--- src/rtl/e_muldiv_pkg.sv ---
// Shared types and constants for the EX-stage multiply/divide unit.
package e_muldiv_pkg;

    // Operation codes carried on i_con_MdOp; codes 6 and 7 are reserved no-ops
    typedef enum logic [2:0] {
        MD_MULT  = 3'd0,
        MD_MULTU = 3'd1,
        MD_DIV   = 3'd2,
        MD_DIVU  = 3'd3,
        MD_MTHI  = 3'd4,
        MD_MTLO  = 3'd5
    } mdop_t;

    // Sequencer states: operands latched in IDLE, iterate in RUN, sign fix-up in FIX
    typedef enum logic [1:0] {
        IDLE = 2'd0,
        RUN  = 2'd1,
        FIX  = 2'd2
    } state_t;

    // A zero divisor yields an all-ones quotient built by replicating this bit
    localparam logic DIV0_QUOTIENT_BIT = 1'b1;

endpackage

--- src/rtl/e_muldiv_unit_div_step.sv ---
// e_div_step: one combinational restoring-division step. Shifts the next
// dividend bit into the partial remainder and subtracts the divisor when it fits.
module e_div_step #(
    parameter int WIDTH = 32
) (
    input  logic [WIDTH-1:0] rem_in,
    input  logic [WIDTH-1:0] divisor,
    input  logic             dividend_bit,
    output logic [WIDTH-1:0] rem_out,
    output logic             q_bit
);

    logic [WIDTH:0] shifted;
    logic [WIDTH:0] diff;

    // Trial subtraction; a clear borrow bit means the divisor fits and the quotient bit is 1
    always_comb begin
        shifted = {rem_in, dividend_bit};
        diff    = shifted - {1'b0, divisor};
        q_bit   = ~diff[WIDTH];
        rem_out = q_bit ? diff[WIDTH-1:0] : shifted[WIDTH-1:0];
    end

endmodule

--- src/rtl/e_muldiv_unit.sv ---
// e_muldiv_unit: iterative MIPS MULT/MULTU/DIV/DIVU engine with HI/LO registers.
// Operands are reduced to magnitudes on entry, processed one bit per cycle,
// and the sign is restored in a final FIX cycle.
// Optional feature macro: MULDIV_FAST_MUL_EN -- when defined, multiplies use a
// single-cycle product and skip RUN; divides stay iterative.
module e_muldiv_unit #(
    parameter int WIDTH = 32
) (
    input  logic             i_clk,
    input  logic             i_rst_n,
    input  logic             i_con_start,
    input  logic [2:0]       i_con_MdOp,
    input  logic             i_con_flush,
    input  logic [WIDTH-1:0] i_data_A,
    input  logic [WIDTH-1:0] i_data_B,
    output logic [WIDTH-1:0] o_data_Hi,
    output logic [WIDTH-1:0] o_data_Lo,
    output logic             o_con_busy,
    output logic             o_con_done
);

    import e_muldiv_pkg::*;

    localparam int CNT_W = $clog2(WIDTH + 1);

    state_t             state;
    logic [CNT_W-1:0]   cnt;
    logic [2*WIDTH-1:0] acc;
    logic [WIDTH-1:0]   opnd;
    logic [WIDTH-1:0]   raw_a;
    logic [WIDTH-1:0]   hi_q;
    logic [WIDTH-1:0]   lo_q;
    logic               is_div;
    logic               res_sign;
    logic               rem_sign;
    logic               div_zero;
    logic               done_q;

    logic               op_signed;
    logic [WIDTH-1:0]   mag_a;
    logic [WIDTH-1:0]   mag_b;
    logic [WIDTH:0]     mul_sum;
    logic [2*WIDTH-1:0] mul_next;
    logic [2*WIDTH-1:0] div_next;
    logic [WIDTH-1:0]   step_rem;
    logic               step_q;
    logic [2*WIDTH-1:0] prod_neg;
    logic [WIDTH-1:0]   fix_hi;
    logic [WIDTH-1:0]   fix_lo;

    // Signed ops work on magnitudes; unsigned ops pass operands straight through
    always_comb begin
        op_signed = (i_con_MdOp == MD_MULT) || (i_con_MdOp == MD_DIV);
        mag_a     = (op_signed && i_data_A[WIDTH-1]) ? -i_data_A : i_data_A;
        mag_b     = (op_signed && i_data_B[WIDTH-1]) ? -i_data_B : i_data_B;
    end

    // Shift-add multiply: low half holds the unused multiplier bits, high half the running sum
    always_comb begin
        mul_sum  = {1'b0, acc[2*WIDTH-1:WIDTH]} + (acc[0] ? {1'b0, opnd} : {(WIDTH+1){1'b0}});
        mul_next = {mul_sum, acc[WIDTH-1:1]};
    end

    e_div_step #(
        .WIDTH(WIDTH)
    ) u_div_step (
        .rem_in      (acc[2*WIDTH-1:WIDTH]),
        .divisor     (opnd),
        .dividend_bit(acc[WIDTH-1]),
        .rem_out     (step_rem),
        .q_bit       (step_q)
    );

    // Restoring divide: remainder in the high half, dividend shifts out as quotient shifts in
    always_comb begin
        div_next = {step_rem, acc[WIDTH-2:0], step_q};
    end

    // Sign restoration and the divide-by-zero result written to HI/LO in FIX
    always_comb begin
        prod_neg = -acc;
        fix_hi   = acc[2*WIDTH-1:WIDTH];
        fix_lo   = acc[WIDTH-1:0];
        if (is_div) begin
            if (div_zero) begin
                fix_hi = raw_a;
                fix_lo = {WIDTH{DIV0_QUOTIENT_BIT}};
            end else begin
                if (res_sign) fix_lo = -acc[WIDTH-1:0];
                if (rem_sign) fix_hi = -acc[2*WIDTH-1:WIDTH];
            end
        end else if (res_sign) begin
            fix_hi = prod_neg[2*WIDTH-1:WIDTH];
            fix_lo = prod_neg[WIDTH-1:0];
        end
    end

    // Sequencer, iteration datapath and HI/LO registers; flush always beats a pending write
    always_ff @(posedge i_clk or negedge i_rst_n) begin
        if (!i_rst_n) begin
            state    <= IDLE;
            cnt      <= '0;
            acc      <= '0;
            opnd     <= '0;
            raw_a    <= '0;
            hi_q     <= '0;
            lo_q     <= '0;
            is_div   <= 1'b0;
            res_sign <= 1'b0;
            rem_sign <= 1'b0;
            div_zero <= 1'b0;
            done_q   <= 1'b0;
        end else begin
            done_q <= 1'b0;
            case (state)
                IDLE: begin
                    if (i_con_start && !i_con_flush) begin
                        case (i_con_MdOp)
                            MD_MULT, MD_MULTU: begin
                                is_div   <= 1'b0;
                                res_sign <= op_signed & (i_data_A[WIDTH-1] ^ i_data_B[WIDTH-1]);
                                rem_sign <= 1'b0;
                                div_zero <= 1'b0;
                                opnd     <= mag_a;
`ifdef MULDIV_FAST_MUL_EN
                                acc      <= {{WIDTH{1'b0}}, mag_a} * {{WIDTH{1'b0}}, mag_b};
                                state    <= FIX;
`else
                                acc      <= {{WIDTH{1'b0}}, mag_b};
                                cnt      <= CNT_W'(WIDTH - 1);
                                state    <= RUN;
`endif
                            end
                            MD_DIV, MD_DIVU: begin
                                is_div   <= 1'b1;
                                res_sign <= op_signed & (i_data_A[WIDTH-1] ^ i_data_B[WIDTH-1]);
                                rem_sign <= op_signed & i_data_A[WIDTH-1];
                                div_zero <= (i_data_B == '0);
                                raw_a    <= i_data_A;
                                opnd     <= mag_b;
                                acc      <= {{WIDTH{1'b0}}, mag_a};
                                cnt      <= CNT_W'(WIDTH - 1);
                                state    <= RUN;
                            end
                            MD_MTHI: hi_q <= i_data_A;
                            MD_MTLO: lo_q <= i_data_A;
                            default: ;
                        endcase
                    end
                end
                RUN: begin
                    if (i_con_flush) begin
                        state <= IDLE;
                    end else begin
                        acc <= is_div ? div_next : mul_next;
                        if (cnt == '0) begin
                            state <= FIX;
                        end else begin
                            cnt <= cnt - CNT_W'(1);
                        end
                    end
                end
                FIX: begin
                    state <= IDLE;
                    if (!i_con_flush) begin
                        hi_q   <= fix_hi;
                        lo_q   <= fix_lo;
                        done_q <= 1'b1;
                    end
                end
                default: state <= IDLE;
            endcase
        end
    end

    assign o_data_Hi  = hi_q;
    assign o_data_Lo  = lo_q;
    assign o_con_busy = (state != IDLE);
    assign o_con_done = done_q;

endmodule

--- config.mk ---
export PLATFORM = asap7
export DESIGN_NAME = e_muldiv_unit
export DESIGN_NICKNAME = d
export VERILOG_FILES = /design/src/rtl/e_muldiv_pkg.sv /design/src/rtl/e_muldiv_unit_div_step.sv /design/src/rtl/e_muldiv_unit.sv
export SDC_FILE = /design/constraint.sdc
export NUM_CORES = 1
export LEC_CHECK = 0
export BUFFER_PORTS_ARGS = -buffer_cell BUFx2_ASAP7_75t_R
export CORE_ASPECT_RATIO = 0.7
export CORE_MARGIN = 1
export CORE_UTILIZATION = 55
export CORNER = WC
export CTS_CLUSTER_DIAMETER = 25
export CTS_CLUSTER_SIZE = 12
export DETAILED_ROUTE_END_ITERATION = 12
export PLACE_DENSITY_LB_ADDON = 0.15
export SYNTH_ARGS = -nofsm -noshare
export SYNTH_HDL_FRONTEND = slang
export SYNTH_SLANG_ARGS = --single-unit
--- constraint.sdc ---
# times in ps, capacitances in fF
create_clock -name i_clk -period 1170 [get_ports i_clk]
set_input_delay 234 -clock i_clk [delete_from_list [all_inputs] [get_ports i_clk]]
set_output_delay 234 -clock i_clk [all_outputs]
set_load 5 [all_outputs]
==> results.txt <==
----------------------------------------------------
[Outcome]
  Status ... finished clean

[Synthesis]
  Post-synth top flop ... DFFASRHQNx1
  Synthesized-area fraction occupied by ao, oa, aoi and oai cells ... 28.7%
  Netlist cell types ... 43
  Post-synthesis simple-gate area fraction ... 21.4%
  XOR/XNOR Fraction of Synth Area ... 15.3%
  Proportion of register bits with asynchronous set or reset after synthesis ... 100%
  Synthesis warning total ... 1
  Combinational family with the most area after synthesis ... compound AO/OA/AOI/OAI gates
  Netlist Area Pre-Place ... 307 um^2
  Adder-cell share of the synthesized area ... 1.80%
  Number of synthesized register bits ... 205
  Share of the yosys chip area belonging to registers ... 25.3%
  Post-Synthesis Cells ... 2463
  Average size of a mapped cell ... 0.124 um^2

[STA]
  Final setup fails ... 0
  Number of endpoints with negative hold slack in the final report ... 0
  Final setup slack of the worst path ... 226 ps
  Timing-limited maximum frequency ... 1.06 GHz
  Final-report max-slew violation count ... 0
  Shortest clock period the worst path allows after layout ... 944 ps
  Final period utilization ... 80.7%
  Setup repair after global routing missed its margin ... false
  Relative slew margins ... 1.25%
  Final clock skew ... 12.3 ps
  Final sum of negative setup slack ... 0 ps
  Slew at the pin closest to its max-slew limit ... 316 ps

[Die]
  Total core area ... 548 um^2
  Number of rows in the core area ... 72
  Starting utilization of the core area ... 55.9%
  Vertical die dimension ... 21.8 um
  Area of the die ... 657 um^2
  Chip Width ... 30.2 um
  # IOs ... 137

[Worst setup path]
  Startpoint Class ... register
  Critical Path RT ... 1282 ps
  Critical Path End Type ... register
  Setup Crit Path Kind ... register to register
  Ordered cell list for the critical path ... INVx1 > AO22x1 > AO32x1 > OAI21x1 > OA211x2 > NOR2x1 > OA21x2 > NOR2x1 > NOR2x1 > XNOR2x2 > AO222x2
  Slowest cell on the critical path ... DFFASRHQNx1
  Worst endpoint data arrival time ... 1056 ps
  Max stage delay on crit path ... 183 ps
  Cell with the most instances on the worst path ... NOR2x1
  CP max FO ... 18

[Detailed routing]
  Number of iterations in the first detailed-routing pass ... 4
  M3 routed wirelength ... 4030 um
  Number of design rule violations left after detail routing ... 0
  Total wire length ... 8870 um
  Wire length on M4 ... 1440 um
  Avg Vias per Cell ... 8.96
  DRC marker count from the first detailed-route iteration ... 768
  Antenna-violating nets left ... 0
  Detailed-route via count ... 25500
  Routed WL per cell ... 3.12 um
  M2 wire length ... 3180 um

[Clock tree]
  Clock tree from TritonCTS ... done
  Total CTS buffers ... 21
  Cell at the root of the clock tree ... BUFx8
  Post-CTS resize count ... 0
  Number of buffers between clock root and the deepest sink ... 3
  Post-CTS Repair Setup Buffers ... 0
  Hold buffers post-CTS ... 0
  Deepest level of the CTS H-tree ... 1
  Sinks on Clock Net ... 205
  Clock transition at the registers of the reported paths ... 18 ps
  Clock insertion delay at the later pin of the skew report ... 129 ps

[Power]
  Total power of the final layout ... 1.20 mW
  Power per unit of standard cell area ... 3680 nW/um^2
  Reported leakage power ... 3510 nW
  Peak ir drop on the vdd network ... 1.53 mV

[Global routing]
  Pin count of the biggest net entering global routing ... 82
  Overall routing resource usage ... 15.5%
  Global-route wire length before repair ... 12800 um
  Number of global-route vias before repair ... 21400
  Global route overflow ... 0

[Placed design]
  Port-buffer cells ... 136
  Worst slack at placement ... 155 ps
  Final GP Congestion ... 0.653
  DP HPWL ... 6640 um

[Layout]
  Sequential standard cell area ... 77.7 um^2
  Area added between synthesis and finish ... 6.21%
  Number of fill cells ... 3012
  Proportion of layout cells with a drive suffix above 1 ... 39.3%
  Net count of the finished layout ... 2734
  Commonest non-fill, non-tap cells in the layout ... AO21x1, XNOR2x2, DFFASRHQNx1, TIEHIx1, INVx1
  Leading cell type in the layout, fill and taps excluded ... AO21x1
  Multi-input gate area in the final layout ... 206 um^2
  Antenna Cells ... 0

[Hold path]
  Class of the tightest hold or removal check ... register to register

[Flow run]
  Max_cap viols ... 0

----------------------------------------------------
[state kept, by name (all words and copies together) (netlist names), 2 cells and up]
register	cells
raw_a	32
opnd	32
cnt	6
o_data_Hi	32
acc	64
o_data_Lo	32
state	2
[final timing paths]
check,startpoint,to,slack (ps),cells past startpoint
max,acc[35],acc[47],226,11
min reg2reg,cnt[5],cnt[5],80,1
min,cnt[5],cnt[5],80,1
min in group asynchronous,i_rst_n,o_data_Hi[6],129,1
max in group asynchronous,i_rst_n,o_data_Hi[18],829,2
max reg2reg,acc[35],acc[47],226,11
[final cells by class]
type / count / area share [%]
clock buffers: 22 / 1.96
clock inverters: 1 / 0.0448
inverters: 183 / 2.49
multi-input cells: 1875 / 63.3
flip-flops and latches: 205 / 23.9
well taps: 181 / 1.62
tie cells: 205 / 2.75
repair buffers: 170 / 3.96
[layer usage]
metal | up-vias | share of wire, % | track usage (%)
M1 | 8717 | - | -
M2 | 14200 | 36 | 38.9
M3 | 2406 | 45 | 29.4
M4 | 203 | 16 | 5.28
M7 | - | 0 | 0
M6 | 0 | 0 | 0
M5 | 2 | 2.5 | 2.50
[through the flow]
step / cells / hold WS (ps) / area (um^2) / utilization, %
2_1_floorplan: 2667 / 76.7 / 315 / -
3_3_place_gp: 2819 / 79.0 / 319 / 58.2
3_5_place_dp: 2819 / 81.3 / 319 / 58.2
4_1_cts: 2842 / 81.3 / 326 / 59.4
5_1_grt: 2842 / 82.2 / 326 / 59.4
6_report: 2842 / 80.3 / 326 / 59.4
[kinds of logic after synthesis]
kind of cell    Yosys count
xor+xnor                293
flops                   205
fa+ha+maj                41
other cells               1
buf+inv                 382
compound gates          809
simple gates            732
[worst max-delay path: cells and delay by family (launching register included)]
kind | cells | cell delay, ps
AND/OR/NAND/NOR | 3 | 195
XOR/XNOR | 1 | 47
buffers and inverters | 1 | 102
flip-flops | 1 | 183
AO/OA/AOI/OAI | 6 | 380
[where the power goes]
part           switching (mW)  internal, mW  total [mW]
Combinational           0.354         0.397       0.754
Clock                  0.0663        0.0903       0.157
Sequential             0.0825         0.204       0.287
Total                   0.503         0.691        1.20
[synth_stat cells (3+ instances only)]
cell type	instances	area, um^2
AO21x1	340	29.7
XNOR2x2	241	38.7
DFFASRHQNx1	205	77.7
BUFx2	195	14.2
INVx1	179	7.83
AND2x2	168	14.7
NOR2x1	144	12.6
NAND2x1	134	11.7
OA211x2	124	14.5
OA21x2	122	12.5
AND3x1	89	7.79
OR3x1	78	6.82
OR2x2	51	4.46
XOR2x2	51	8.18
MAJx2	39	5.12
AOI21x1	37	4.32
OAI21x1	34	3.97
AO221x1	33	4.81
AO32x1	32	3.73
AND4x1	30	3.06
OA22x2	27	3.94
AND5x1	16	1.87
AO22x1	15	1.97
OR4x1	12	1.22
OAI22x1	9	1.31
AOI211x1	8	1.40
AO31x2	7	1.63
OA31x2	6	1.31
OR5x1	6	0.700
AO222x2	5	0.875
AO211x2	4	0.933
INVx2	4	0.233
BUFx4	3	0.306
NAND3x1	3	0.481
Power figures use the tool's default switching activity.
